<file path="config.mk">
export PLATFORM = asap7
export DESIGN_NAME = run_len_detector
export DESIGN_NICKNAME = d
export VERILOG_FILES = /design/src/rtl/run_len_detector_pkg.sv /design/src/rtl/run_sat_counter.sv /design/src/rtl/run_len_detector.sv
export SDC_FILE = /design/constraint.sdc
export NUM_CORES = 1
export LEC_CHECK = 0
export BUFFER_PORTS_ARGS = -buffer_cell BUFx2_ASAP7_75t_R
export CAP_MARGIN = 10
export CORE_MARGIN = 2
export CORE_UTILIZATION = 40
export CORNER = WC
export CTS_CLUSTER_DIAMETER = 5
export DETAILED_ROUTE_END_ITERATION = 10
export GPL_TIMING_DRIVEN = 0
export HOLD_SLACK_MARGIN = 3.0
export PLACE_DENSITY = 0.68
export SETUP_SLACK_MARGIN = 50.0
export SYNTH_ARGS = -nofsm -noshare
export SYNTH_HDL_FRONTEND = slang
export SYNTH_HIERARCHICAL = 1
export SYNTH_MINIMUM_KEEP_SIZE = 0
export SYNTH_SLANG_ARGS = --single-unit
export TNS_END_PERCENT = 5
</file>
<file path="constraint.sdc">
# times in ps, capacitances in fF
create_clock -name CLK -period 970 [get_ports CLK]
set_input_delay 97 -clock CLK [delete_from_list [all_inputs] [get_ports CLK]]
set_output_delay 97 -clock CLK [all_outputs]
set_load 1 [all_outputs]
</file>
<file path="src/rtl/run_len_detector_pkg.sv">
// Shared types for the run-length detector.
// FSM state and decoded input symbol encodings.
package run_len_detector_pkg;

  typedef enum logic [1:0] {
    ST_INIT = 2'd0,
    ST_RUN0 = 2'd1,
    ST_RUN1 = 2'd2
  } state_t;

  typedef enum logic [1:0] {
    SYM_IDLE = 2'd0,
    SYM_ZERO = 2'd1,
    SYM_ONE  = 2'd2,
    SYM_ILL  = 2'd3
  } sym_t;

  localparam int unsigned MIN_LEN = 2;

  function automatic sym_t sym_decode(
    input logic one,
    input logic zero
  );
    sym_t s;
    case ({one, zero})
      2'b00:   s = SYM_IDLE;
      2'b01:   s = SYM_ZERO;
      2'b10:   s = SYM_ONE;
      default: s = SYM_ILL;
    endcase
    return s;
  endfunction

endpackage

</file>
<file path="src/rtl/run_sat_counter.sv">
// Saturating run-length counter: clear, load-1, increment.
// Ports: clk, rst_n, clear, load1, inc, cnt (registered), cnt_nxt.
module run_sat_counter
  import run_len_detector_pkg::*;
#(
  parameter int unsigned MAX_LEN = 8,
  parameter int unsigned LW      = $clog2(MAX_LEN + 1)
) (
  input  logic          clk,
  input  logic          rst_n,
  input  logic          clear,
  input  logic          load1,
  input  logic          inc,
  output logic [LW-1:0] cnt,
  output logic [LW-1:0] cnt_nxt
);

  localparam logic [LW-1:0] CMAX = LW'(MAX_LEN);

  always_comb begin
    cnt_nxt = cnt;
    unique case (1'b1)
      clear: cnt_nxt = '0;
      load1: cnt_nxt = LW'(1);
      inc:   cnt_nxt = (cnt == CMAX) ? cnt : cnt + LW'(1);
      default: cnt_nxt = cnt;
    endcase
  end

  always_ff @(posedge clk) begin
    if (!rst_n) begin
      cnt <= '0;
    end else begin
      cnt <= cnt_nxt;
    end
  end

endmodule

</file>
<file path="src/rtl/run_len_detector.sv">
// Detects runs of RUN_LEN identical ONE/ZERO symbols, sticky or pulse.
// Ports: CLK, RESET_N, ONE, ZERO, RUN_LEN, PULSE -> OUT, OUT_SYM, RUN_CNT, EVT_CNT, ERR.
module run_len_detector
  import run_len_detector_pkg::*;
#(
  parameter  int unsigned MAX_LEN = 8,
  parameter  int unsigned CNT_W   = 8,
  localparam int unsigned LW      = $clog2(MAX_LEN + 1)
) (
  input  logic             CLK,
  input  logic             RESET_N,
  input  logic             ONE,
  input  logic             ZERO,
  input  logic [LW-1:0]    RUN_LEN,
  input  logic             PULSE,
  output logic             OUT,
  output logic             OUT_SYM,
  output logic [LW-1:0]    RUN_CNT,
  output logic [CNT_W-1:0] EVT_CNT,
  output logic             ERR
);

  localparam logic [LW-1:0] LEN_MAX = LW'(MAX_LEN);
  localparam logic [LW-1:0] LEN_MIN = LW'(MIN_LEN);

  state_t        state_q;
  state_t        state_d;
  sym_t          sym;
  logic [LW-1:0] n;
  logic [LW-1:0] cnt_nxt;
  logic [LW-1:0] cnt_p1;
  logic          clr;
  logic          ld1;
  logic          inc;
  logic          fire;
  logic          out_d;
  logic          evt_inc;

  assign sym    = sym_decode(ONE, ZERO);
  assign cnt_p1 = RUN_CNT + LW'(1);

  always_comb begin
    n = RUN_LEN;
    if (RUN_LEN < LEN_MIN) begin
      n = LEN_MIN;
    end else if (RUN_LEN > LEN_MAX) begin
      n = LEN_MAX;
    end
  end

  always_comb begin
    state_d = state_q;
    clr     = 1'b0;
    ld1     = 1'b0;
    inc     = 1'b0;
    fire    = 1'b0;
    unique case (1'b1)
      (sym == SYM_ILL): begin
        state_d = ST_INIT;
        clr     = 1'b1;
      end
      (sym == SYM_ZERO),
      (sym == SYM_ONE): begin
        state_d = (sym == SYM_ONE) ? ST_RUN1 : ST_RUN0;
        if (state_d != state_q) begin
          ld1 = 1'b1;
        end else if (!PULSE) begin
          inc = 1'b1;
        end else if (RUN_CNT >= n) begin
          // threshold dropped below the count: this symbol starts afresh
          ld1 = 1'b1;
        end else if (cnt_p1 == n) begin
          clr  = 1'b1;
          fire = 1'b1;
        end else begin
          inc = 1'b1;
        end
      end
      default: begin
        state_d = state_q;
      end
    endcase
  end

  assign out_d   = PULSE ? fire : (cnt_nxt >= n);
  // sticky counts rising edges; pulses never sit back to back
  assign evt_inc = out_d & (PULSE | ~OUT);

  run_sat_counter #(
    .MAX_LEN (MAX_LEN),
    .LW      (LW)
  ) u_cnt (
    .clk     (CLK),
    .rst_n   (RESET_N),
    .clear   (clr),
    .load1   (ld1),
    .inc     (inc),
    .cnt     (RUN_CNT),
    .cnt_nxt (cnt_nxt)
  );

  always_ff @(posedge CLK) begin
    if (!RESET_N) begin
      state_q <= ST_INIT;
      OUT     <= 1'b0;
      ERR     <= 1'b0;
      EVT_CNT <= '0;
    end else begin
      state_q <= state_d;
      OUT     <= out_d;
      ERR     <= (sym == SYM_ILL);
      EVT_CNT <= EVT_CNT + CNT_W'(evt_inc);
    end
  end

  assign OUT_SYM = (state_q == ST_RUN1);

endmodule

</file>
## Yosys cells after proc, flatten, opt, wreduce, memory -nomap -nowiden

Index checks and enable logic that the tools add are counted.

| word-level totals | value |
|---|---|
| register bits | 16 |
| latch bits | 0 |
| memory bits (writable) | 0 |
| bits in read-only memories | 0 |
| bits of input ports | 9 |
| output and inout port bits | 15 |
| memories kept | 0 |

| operators by class | value |
|---|---|
| $add $sub $neg | 2 |
| multipliers | 0 |
| div/mod/pow operators | 0 |
| $lt $le $gt $ge | 4 |
| eq/ne operators | 9 |
| shifts and indexed selects | 0 |
| multiplexer cells | 23 |
| bitwise gates (word level) | 3 |
| reductions and logical operators | 3 |

Operators with widths:

| cell | number |
|---|---|
| 1-bit two-way mux | 15 |
| 4-bit two-way mux | 3 |
| 4-bit case mux with 3 select lines | 1 |
| 8-bit by 1-bit adder with 8-bit output | 1 |
| 2-bit equality test, second input constant | 4 |
| 4-bit >= comparator | 2 |
| 2-bit case mux with 3 select lines | 1 |
| 4-bit by 1-bit adder with 4-bit output, second input constant | 1 |
| 2-bit by 1-bit equality test with 1-bit output, second input constant | 2 |
| 4-bit equality test | 1 |
| 4-bit equality test, second input constant | 1 |
| 4-bit > comparator, second input constant | 1 |
| 4-bit by 2-bit < comparator with 1-bit output, second input constant | 1 |
| 2-bit case mux with 2 select lines | 1 |
| 2-bit zero test | 1 |
| 2-bit two-way mux | 1 |
| 2-bit != test | 1 |
| 1-bit case mux with 2 select lines | 1 |
| 2-bit nonzero test | 1 |
| 2-bit OR reduction | 1 |
| 1-bit AND | 1 |
| 1-bit NOT | 1 |
| 1-bit OR | 1 |

## Depth between registers and ports, before layout

Gate-level depths: netlist of the first run.

| depth | value |
|---|---|
| depth in word-level cells | 14 |
| depth in mapped cells | 19 |
| depth with buffers taken out | 18 |

## Modules after synthesis

Netlist of the first run, hierarchy kept.

Modules (own cells, without submodules):

| module | instances | cells each | area an instance (sq um) | seq. area each (sq um) |
|---|---|---|---|---|
| run_len_detector | 1 | 129 | 14.157 | 3.499 |
| run_sat_counter | 1 | 31 | 3.747 | 1.166 |

## Worst setup path before layout of the first run

No wires, ideal clock.

| path | value |
|---|---|
| path type | register -> register |
| start | reg u_cnt.cnt[1] |
| end | reg EVT_CNT[3] |
| setup time | 7.9 ps |
| arrival time | 887.1 ps |
| required time | 962.1 ps |
| setup slack | 75.0 ps |
| cell stages (with the launch flop) | 20 |
| path buffers | 2 |
| clock period less this slack | 895.0 ps |
| path through | DFFHQNx1 > INVx2 > BUFx6f > OA211x2 > OA211x2 > OA21x2 > OAI21x1 > NAND2x1 > AOI211x1 > INVx3 > OR4x1 > OA211x2 > OR2x2 > AO21x1 > AO22x1 > OA211x2 > AO21x2 > AO21x1 > OA211x2 > BUFx6f |

| between the ends | value |
|---|---|
| longest elaborated chain between the ends | 12 |

RTL lines:

| what | RTL line | text |
|---|---|---|
| from (decl) | run_sat_counter.sv:14 | `output logic [LW-1:0] cnt,` |
| from (signal assigned) | run_sat_counter.sv:34 | `cnt <= cnt_nxt;` |
| 4-bit by 1-bit adder with 4-bit output | run_len_detector.sv:40 | `assign cnt_p1 = RUN_CNT + LW'(1);` |
| 4-bit equality test | run_len_detector.sv:72 | `end else if (cnt_p1 == n) begin` |
| 1-bit two-way mux | run_len_detector.sv:72 |  |
| 1-bit two-way mux * | run_len_detector.sv:69 | `end else if (RUN_CNT >= n) begin` |
| 1-bit two-way mux * | run_len_detector.sv:67 | `end else if (!PULSE) begin` |
| 1-bit two-way mux * | run_len_detector.sv:65 | `if (state_d != state_q) begin` |
| 1-bit two-way mux * | run_len_detector.sv:57 | `unique case (1'b1)` |
| via inc | run_len_detector.sv:34 | `logic inc;` |
| 4-bit case mux with 3 select lines * | run_sat_counter.sv:22 | `unique case (1'b1)` |
| via cnt_nxt[3] | run_len_detector.sv:30 | `logic [LW-1:0] cnt_nxt;` |
| 4-bit >= comparator * | run_len_detector.sv:85 | `assign out_d = PULSE ? fire : (cnt_nxt >= n);` |
| 1-bit two-way mux * | run_len_detector.sv:85 |  |
| 1-bit AND * | run_len_detector.sv:87 | `assign evt_inc = out_d & (PULSE \| ~OUT);` |
| 8-bit by 1-bit adder with 8-bit output * | run_len_detector.sv:112 | `EVT_CNT <= EVT_CNT + CNT_W'(evt_inc);` |
| to (signal assigned) | run_len_detector.sv:112 |  |
| to (decl) | run_len_detector.sv:19 | `output logic [CNT_W-1:0] EVT_CNT,` |

The timed path passes the listed nets; every way through them passes the cells marked *.
A chain may end at the register's enable or synchronous reset.

## Worst setup path after layout of the first run

Ends and elaborated chain as after synthesis.

==> results of run 1 <==
worst min-delay path by stage:
stage                            endpoint  slack (ps)
floorplan           EVT_CNT[2]$_SDFF_PN0_          81
global placement    EVT_CNT[2]$_SDFF_PN0_          84
detailed placement  EVT_CNT[2]$_SDFF_PN0_          84
CTS                        ERR$_SDFF_PN0_          63
global route               ERR$_SDFF_PN0_          63
finish                     ERR$_SDFF_PN0_          65
power groups by stage:
stage                     registers, mW  clock network, mW  logic (mW)
final                            0.0159            0.00873     0.00675
after global routing             0.0160            0.00936     0.00708
after CTS                        0.0159            0.00894     0.00677
after detailed placement         0.0166                  0     0.00672
after global placement           0.0166                  0     0.00662
after floorplan                  0.0166                  0     0.00495
state kept, by name (all words and copies together) (netlist names):
signal     flops
state_q        2
EVT_CNT        8
OUT            1
ERR            1
u_cnt/cnt      4
per-layer routing:
layer	track usage, %	up-vias
M3	7.48	62
M7	0	-
M2	8.24	774
M6	0	0
M5	1.88	0
M1	-	610
M4	1.68	14
logic make-up after synthesis:
family	count (synthesis)	synth area share (%)
AOI/OAI and AO/OA	48	30.6
xor gates and xnor gates	2	1.87
buffers and inverters	37	11.6
DFF	16	26.1
and+or+nand+nor	57	29.8
critical path, stage by stage, from the launching register on:
cell and delay (ps):
DFFHQNx1 118, INVx2 30, BUFx6f 37, OA211x2 48
OA211x2 49, OA21x2 40, OAI21x1 27, NAND2x1 20
AOI211x1 40, INVx3 21, OR4x1 68, OA211x2 62
OR2x2 41, AO21x1 33, AO22x1 38, OA211x2 53
AO21x2 55, AO21x1 38, OA211x2 54, BUFx6f 27
cell usage in the layout, fill, tap and decap left out, drive strengths merged:
cell,instances
OR4,6
AOI21,4
AO22,3
AND4,3
INV,31
AOI211,3
AO221,2
AO21,13
AND2,10
OA31,1
OAI21,2
AND3,14
AND5,1
OR2,2
OR3,8
DFFHQN,16
OA211,11
NAND2,4
BUF,34
NOR2,9
OA21,9
XNOR2,2
what timing repair did:
action                                  in CTS  in global routing
setup buffers                                1                  0
hold buffers                                 0                  0
resized for setup                            1                  0
endpoints found under the setup margin       1                  0
cell type report:
type	count	share of cell area [%]
Tap cell	48	6.54
Inverter	31	6.74
Buffer	6	3.07
Sequential cell	16	21.8
Multi-Input combinational cell	107	52.1
Clock buffer	4	1.57
Timing Repair Buffer	24	8.17
through the flow:
stage               total power [mW]  hold slack [ps]  setup WS (ps)  util, %  cells
floorplan                     0.0215             80.7           75.0        -    160
global placement              0.0232             84.1           48.1     49.1    231
detailed placement            0.0233             84.2           37.1     49.1    231
CTS                           0.0317             62.5           73.2     50.1    236
global route                  0.0324             62.7           52.4     50.1    236
finish                        0.0314             65.1           70.4     50.1    236
==> flow_summary_export.csv, run 1 <==
group,metric,value,unit
clock_network,htree_levels,1,
finish,num_antenna_cells,0,
sta,hold_viol,0,
clock_network,cts.sinks,16,
critical_path,worstReg2RegStart,"u_cnt/cnt[1]$_SDFF_PN0_",
place,io_buffers,23,
global_routing,grt_pass1_wl,590,um
sta,setup_tns,0,ps
die,die_w,10.7,um
finish,nFillCells,238,
critical_path,reg2reg_slack,70,ps
route,wl_per_cell,1.55,um
finish,seq_area,4.67,um^2
sta,setup_viol,0,
route,vias_per_cell,6.19,
clock_network,tritoncts,"built",
route,drtIter0Drc,31,
route,wl_m2,142,um
yosys,syn_inst,160,
global_routing,grt_overflow_total,0,
power,pwr-share-clk,27.8,%
yosys,synth_cell_types,30,
yosys,synthTopCellsByCount,"INVx1, DFFHQNx1, AND3x1, AO21x1, OA211x2",
sta,grt_setup_unrepaired,"no",
sta,slew_violations,0,
yosys,ys_ff_latch,16,
finish,layout-drive-gt1-share,39.9,%
yosys,netlist_area,17.9,um^2
sta,fin_skew,5.53,ps
global_routing,grtUsageTotal,3.95,%
power,swShare,27.0,%
critical_path,required,1036,ps
global_routing,grt_max_degree,11,
job,max-cap-violations,0,
yosys,ys_seq_area_share,26.1,%
yosys,synth_top_area_share,26.1,%
yosys,yosysMostFrequentCell,"INVx1",
critical_path,endpoint_kind,"flop",
power,share_seq_of_total_power,50.7,%
route,totalWireLength,365,um
critical_path,worstSetupEndpoint,"EVT_CNT[3]$_SDFF_PN0_",
power,p_sw,8.48,uW
global_routing,grt_pass1_vias,1378,
power,ir_worst_vdd,423,uV
power,p_leak,296,nW
min_path,min_from,"ONE",
critical_path,path_max_fanout,8,
finish,area_delta_synth_final,19.5,%
place,hpwl,299,um
critical_path,r2r_end,"EVT_CNT[3]$_SDFF_PN0_",
sta,relSlewSlack,65.2,%
route,route.m4.wl,31,um
yosys,syn_nets,169,
sta,worstMarginPinSlew,111,ps
critical_path,critical_path_class,"reg2reg",
place,placed_area,21.0,um^2
yosys,synth_area_leaders,"DFFHQNx1, OA211x2, AND3x1",
power,pwr-share-comb,21.5,%
clock_network,clk_latency,64,ps
yosys,ys.flop_type,"DFFHQNx1",
finish,multiInputGateArea,11.2,um^2
critical_path,startpoint_type,"flop",
min_path,holdCritPathClass,"in2reg",
status,status,"completed",
route,antenna_left,0,
clock_network,cts_root_buffer,"BUFx2",
die,fp.dieH,10.7,um
critical_path,arrival,966,ps
clock_network,clk_path_buf_depth,2,
power,p_per_area,1470,nW/um^2
critical_path,ff2ff_path_depth,19,
yosys,yosysWarnings,33,
critical_path,crit_start,"u_cnt/cnt[1]$_SDFF_PN0_",
yosys,async_reset_ff_share,0,%
route,drc_errors,0,
die,coreArea,42.7,um^2
place,gp_congestion,0.521,
sta,fin_crit_sh,92.7,%
die,std_cell_rows,24,
route,dr.pass1.iters,3,
route,vias,1460,
die,io_pins,24,
sta,period_minus_slack,900,ps
yosys,synth_area_per_cell,0.112,um^2
power,p_int,22.7,uW
clock_network,cts_inserted_buffers,3,
min_path,holdPathStages,2,
route,dr_wl_m3,173,um
yosys,yosysTopAreaCell,"DFFHQNx1",
die,die_area,114,um^2
finish,fin_area,21.4,um^2
sta,max_freq,1110,MHz
finish,nNetsFinal,198,
die,start_util,41.9,%
clock_network,clk_pin_slew,45,ps
route,highest_layer,"M5",
Note: power is estimated with default switching activity, not from simulation.
==> run 2, diff against run 1 <==
BUFFER_PORTS_ARGS = -buffer_cell BUFx3_ASAP7_75t_R   (was -buffer_cell BUFx2_ASAP7_75t_R)
CORE_UTILIZATION = 56   (was 40)
PLACE_DENSITY = 0.87   (was 0.68)
==> run 2 against run 1 <==
Against the previous run: maximum frequency barely moved; core utilization rose by 22 points; clock skew rose by 0.29 ps; register-to-register slack barely moved; total power rose by 1.9%; largest cell class unchanged; final cell count fell by 2.1%.
==> flow_summary_export.csv, run 2 (synthesized netlist as in run 1, its figures left out) <==
group,metric,value,unit
status,status,"completed",
clock_network,htree_levels,1,
finish,area_delta_synth_final,21.3,%
sta,period_minus_slack,899,ps
sta,hold_viol,0,
place,hpwl,292,um
sta,fin_crit_sh,92.7,%
finish,nFillCells,177,
route,drtIter0Drc,43,
die,io_pins,24,
sta,setup_viol,0,
global_routing,grtUsageTotal,4.75,%
critical_path,critical_path_class,"reg2reg",
finish,fin_area,21.7,um^2
die,die_area,93.2,um^2
critical_path,worstPathCellList,"INVx1, AND2x4, AND3x1, OR3x1, AO221x1, AOI211x1, INVx3, OR4x1, OA211x2, OR2x2, AO21x1, AO22x1, OA211x2, AO21x2, AO21x1, OA211x2, BUFx6f",
clock_network,clk_pin_slew,47,ps
finish,final_cell_mix,"INVx1, BUFx3, DFFHQNx1",
die,die_w,9.65,um
place,placed_area,21.1,um^2
route,wl_per_cell,1.59,um
finish,reg_top3,"EVT_CNT (8), u_cnt/cnt (4), state_q (2)",
die,start_util,59.6,%
route,vias,1533,
global_routing,grt_max_degree,11,
sta,slew_violations,0,
power,power,32.0,uW
finish,nNetsFinal,201,
place,io_buffers,23,
sta,setup_tns,0,ps
critical_path,endpoint_kind,"flop",
sta,worstMarginPinSlew,109,ps
critical_path,critPathTopFamily,"compound AO/OA/AOI/OAI gates",
finish,utilization,72.3,%
place,dp_cells,223,
global_routing,grt_pass1_vias,1411,
finish,layout-drive-gt1-share,40.3,%
min_path,holdCritPathClass,"in2reg",
clock_network,cts.sinks,16,
route,vias_per_cell,6.64,
critical_path,slowest_delay,113,ps
critical_path,arrival,971,ps
critical_path,path_max_fanout,8,
sta,fin_skew,5.82,ps
route,drc_errors,0,
critical_path,path_common_cell,"OA211x2",
route,dr.pass1.iters,3,
critical_path,critPathBufInv,3,
finish,regMostFlops,"EVT_CNT",
finish,final_common_cell,"INVx1",
route,totalWireLength,367,um
clock_network,tritoncts,"built",
route,dr_wl_m3,180,um
clock_network,clk_latency,66,ps
finish,largest_reg_flops,8,
finish,fin_cells,231,
finish,num_antenna_cells,0,
global_routing,grt_overflow_total,0,
route,wl_m2,138,um
critical_path,slowest_stage,"DFFHQNx1",
power,p_per_area,1480,nW/um^2
sta,relSlewSlack,65.9,%
power,p_leak,319,nW
die,fp.dieH,9.65,um
clock_network,cts_inserted_buffers,3,
sta,grt_setup_unrepaired,"no",
die,coreArea,30.0,um^2
job,max-cap-violations,0,
die,std_cell_rows,20,
clock_network,cts_root_buffer,"BUFx2",
sta,max_freq,1110,MHz
clock_network,cts_resized,0,
clock_network,clk_path_buf_depth,2,
place,gp_congestion,0.511,
global_routing,grt_pass1_wl,591,um
power,ir_worst_vdd,1300,uV
critical_path,startpoint_type,"flop",
route,route.m4.wl,36,um
critical_path,required,1041,ps
route,antenna_left,0,
==> run 2: cell count changes in the layout (fill, tap and decap cells not counted) <==
cell / delta
INVx2: -1
BUFx3: +23
INVx1: +1
BUFx2: -20
==> run 2: metal layers <==
metal  vias to the layer above  part of all wire, %  global-route usage [%]
M2                         815                   38                    9.64
M1                         616                    -                       -
M7                           -                    0                       0
M5                           0                  3.0                    1.13
M3                          86                   49                    10.1
M4                          16                  9.8                    2.01
M6                           0                    0                       0
==> run 2: through the flow <==
| step | hold slack (ps) | worst slack (ps) |
|---|---|---|
| 2_1_floorplan | 80.7 | 75.0 |
| 3_3_place_gp | 83.5 | 45.4 |
| 3_5_place_dp | 84.5 | 35.8 |
| 4_1_cts | 55.0 | 73.4 |
| 5_1_grt | 52.3 | 47.7 |
| 6_report | 55.7 | 70.6 |
==> run 2: final timing paths <==
check	slack, ps	to	startpoint	cells past startpoint
setup / recovery	71	EVT_CNT[3]$_SDFF_PN0_	u_cnt/cnt[0]$_SDFF_PN0_	17
hold / removal	56	ERR$_SDFF_PN0_	ZERO	2
setup reg to reg	71	EVT_CNT[3]$_SDFF_PN0_	u_cnt/cnt[0]$_SDFF_PN0_	17
hold reg to reg	83	EVT_CNT[2]$_SDFF_PN0_	EVT_CNT[2]$_SDFF_PN0_	1
==> run 2: layout make-up <==
class / instances / area [um^2] / area share, %
Timing Repair Buffer: 27 / 2.30 / 10.6
Sequential cell: 16 / 4.67 / 21.5
Tap cell: 40 / 1.17 / 5.37
Buffer: 6 / 0.656 / 3.02
Inverter: 31 / 1.43 / 6.58
Multi-Input combinational cell: 107 / 11.2 / 51.4
Clock buffer: 4 / 0.335 / 1.54
==> run 2: where the power goes <==
part	leakage (nW)	internal [mW]	total [mW]	switching [mW]
combinational	273	0.00342	0.00710	0.00341
sequential	41.1	0.0156	0.0159	0.000310
clock	4.71	0.00394	0.00900	0.00505
total	319	0.0229	0.0320	0.00878
==> run 2: timing repair <==
item	in CTS	in global routing
pin swaps	1	0
setup buffers	1	3
hold buffers	0	0
setup endpoints to repair	1	1
==> run 3, diff against run 2 <==
CORE_UTILIZATION = 58   (was 56)
CTS_BUF_LIST = BUFx8_ASAP7_75t_R   (was unset)
PLACE_DENSITY = 0.89   (was 0.87)
==> run 3 against run 2 <==
Against the previous run: first-iteration DRC count decreased by 21%; clock skew is 3.4 ps lower; total power up 22%; critical path depth is 2 higher; hold slack improved by 13 ps; sequential power barely moved.
==> flow_summary_export.csv, run 3 (synthesized netlist as in run 1, its figures left out) <==
group,metric,value,unit
critical_path,path_max_fanout,8,
power,p_sw,8.81,uW
sta,setup_tns,0,ps
sta,hold_viol,0,
critical_path,arrival,946,ps
clock_network,cts.sinks,16,
finish,nNetsFinal,199,
die,start_util,64.0,%
clock_network,clk_pin_slew,21,ps
clock_network,clk_path_buf_depth,2,
sta,fin_crit_sh,91.2,%
power,share_seq_of_total_power,41.1,%
global_routing,grt_pass1_vias,1405,
clock_network,cts_hold_buf,0,
finish,layout-drive-gt1-share,40.7,%
finish,regMostFlops,"EVT_CNT",
route,drtIter0Drc,34,
power,pwr-share-comb,18.0,%
global_routing,grt_overflow_total,0,
finish,area_delta_synth_final,22.3,%
global_routing,grt-busiest-layer,"M3",
power,p_per_area,1790,nW/um^2
power,p_leak,326,nW
route,vias,1530,
route,drc_errors,0,
sta,setup_viol,0,
route,wl_per_cell,1.63,um
global_routing,use_m2,9.97,%
global_routing,grt_max_degree,11,
die,io_pins,24,
power,swShare,22.5,%
die,die_area,91.3,um^2
sta,max_freq,1130,MHz
power,ir_worst_vdd,1320,uV
sta,period_minus_slack,885,ps
finish,reg_top3,"EVT_CNT (8), u_cnt/cnt (4), state_q (2)",
sta,slew_violations,0,
power,power,39.2,uW
status,status,"completed",
global_routing,grtUsageTotal,5.05,%
sta,relSlewSlack,64.9,%
job,max-cap-violations,0,
sta,grt_setup_unrepaired,"no",
clock_network,tritoncts,"built",
finish,final_cell_mix,"INVx1, BUFx3, DFFHQNx1",
die,std_cell_rows,19,
route,totalWireLength,371,um
route,vias_per_cell,6.74,
finish,nFillCells,153,
clock_network,cts_inserted_buffers,3,
finish,largest_reg_flops,8,
sta,fin_skew,2.43,ps
clock_network,cts_root_buffer,"BUFx8",
min_path,holdCritPathClass,"in2reg",
die,die_w,9.56,um
power,p_int,30.0,uW
critical_path,required,1031,ps
power,pwr-share-clk,40.9,%
sta,worstMarginPinSlew,112,ps
global_routing,grt_use_m3,10.9,%
finish,final_common_cell,"INVx1",
finish,fin_cells,227,
die,coreArea,28.0,um^2
route,antenna_left,0,
clock_network,htree_levels,1,
place,io_buffers,23,
finish,num_antenna_cells,0,
place,gp_congestion,0.503,
die,fp.dieH,9.56,um
place,hpwl,301,um
critical_path,endpoint_kind,"flop",
critical_path,startpoint_type,"flop",
global_routing,m4_usage,2.13,%
clock_network,clk_latency,62,ps
route,dr.pass1.iters,2,
global_routing,grt_pass1_wl,613,um
place,dp_cells,221,
critical_path,critical_path_class,"reg2reg",
==> run 3: cell types whose count changed in the layout (fill, tap and decap cells not counted) <==
cell    previous run  this run
BUFx8              0         4
INVx2              1         3
BUFx2             10         5
BUFx4f             1         0
INVx1             28        26
==> run 3: layout make-up <==
type,count,area [um^2],area share (%)
inverters,31,1.46,6.66
clock buffers,4,0.700,3.20
flip-flops and latches,16,4.67,21.3
well taps,38,1.11,5.06
multi-input cells,107,11.2,50.9
plain buffers,6,0.656,3.00
repair buffers,25,2.16,9.85
==> run 3: per-layer routing <==
metal	up-vias	wire [um]	part of all wire, %
M6	0	0	0
M1	611	-	-
M5	0	13	3.5
M4	18	33	8.9
M3	81	191	51
M2	820	133	36
M7	-	0	0
==> run 3: what timing repair did <==
item / CTS / global route
resized for setup: 0 / 2
endpoints found under the hold margin: 0 / 0
pin swaps: 1 / 0
setup buffers: 1 / 1
setup endpoints to repair: 1 / 1
==> run 3: final timing paths <==
| path | start | endpoint | slack, ps | cells after the start |
|---|---|---|---|---|
| worst max-delay path | u_cnt/cnt[1]$_SDFF_PN0_ | EVT_CNT[3]$_SDFF_PN0_ | 85 | 19 |
| worst min-delay path | ZERO | ERR$_SDFF_PN0_ | 68 | 2 |
| worst max register to register | u_cnt/cnt[1]$_SDFF_PN0_ | EVT_CNT[3]$_SDFF_PN0_ | 85 | 19 |
| worst min register to register | EVT_CNT[2]$_SDFF_PN0_ | EVT_CNT[2]$_SDFF_PN0_ | 88 | 1 |
==> run 3: power groups by stage <==
stage | logic [mW] | clock network (mW) | registers (mW)
after detailed placement | 0.00694 | 0 | 0.0166
after CTS | 0.00699 | 0.0160 | 0.0161
after global routing | 0.00733 | 0.0168 | 0.0161
final | 0.00705 | 0.0160 | 0.0161
after floorplan | 0.00495 | 0 | 0.0166
after global placement | 0.00680 | 0 | 0.0166
==> run 3: through the flow <==
step	instance area (um^2)	util (%)	setup slack (ps)	hold WS, ps
detailed placement	21.0	75.1	28.0	84.7
CTS	21.8	77.9	66.1	67.9
global placement	21.0	75.1	44.4	83.8
global route	21.9	78.3	67.0	68.3
floorplan	17.9	-	75.0	80.7
finish	21.9	78.3	85.3	68.3
==> run 3: critical path, stage by stage (launching register included) <==
cell and delay, ps:
DFFHQNx1 98, INVx2 27, BUFx6f 35, OA211x2 48, OA211x2 48, OA21x2 39, OAI21x1 27, NAND2x1 20
AOI211x1 41, INVx3 22, OR4x1 71, OA211x2 63, OR2x2 41, AO21x1 33, AO22x1 39, OA211x2 53
AO21x2 57, AO21x1 38, OA211x2 54, BUFx6f 27
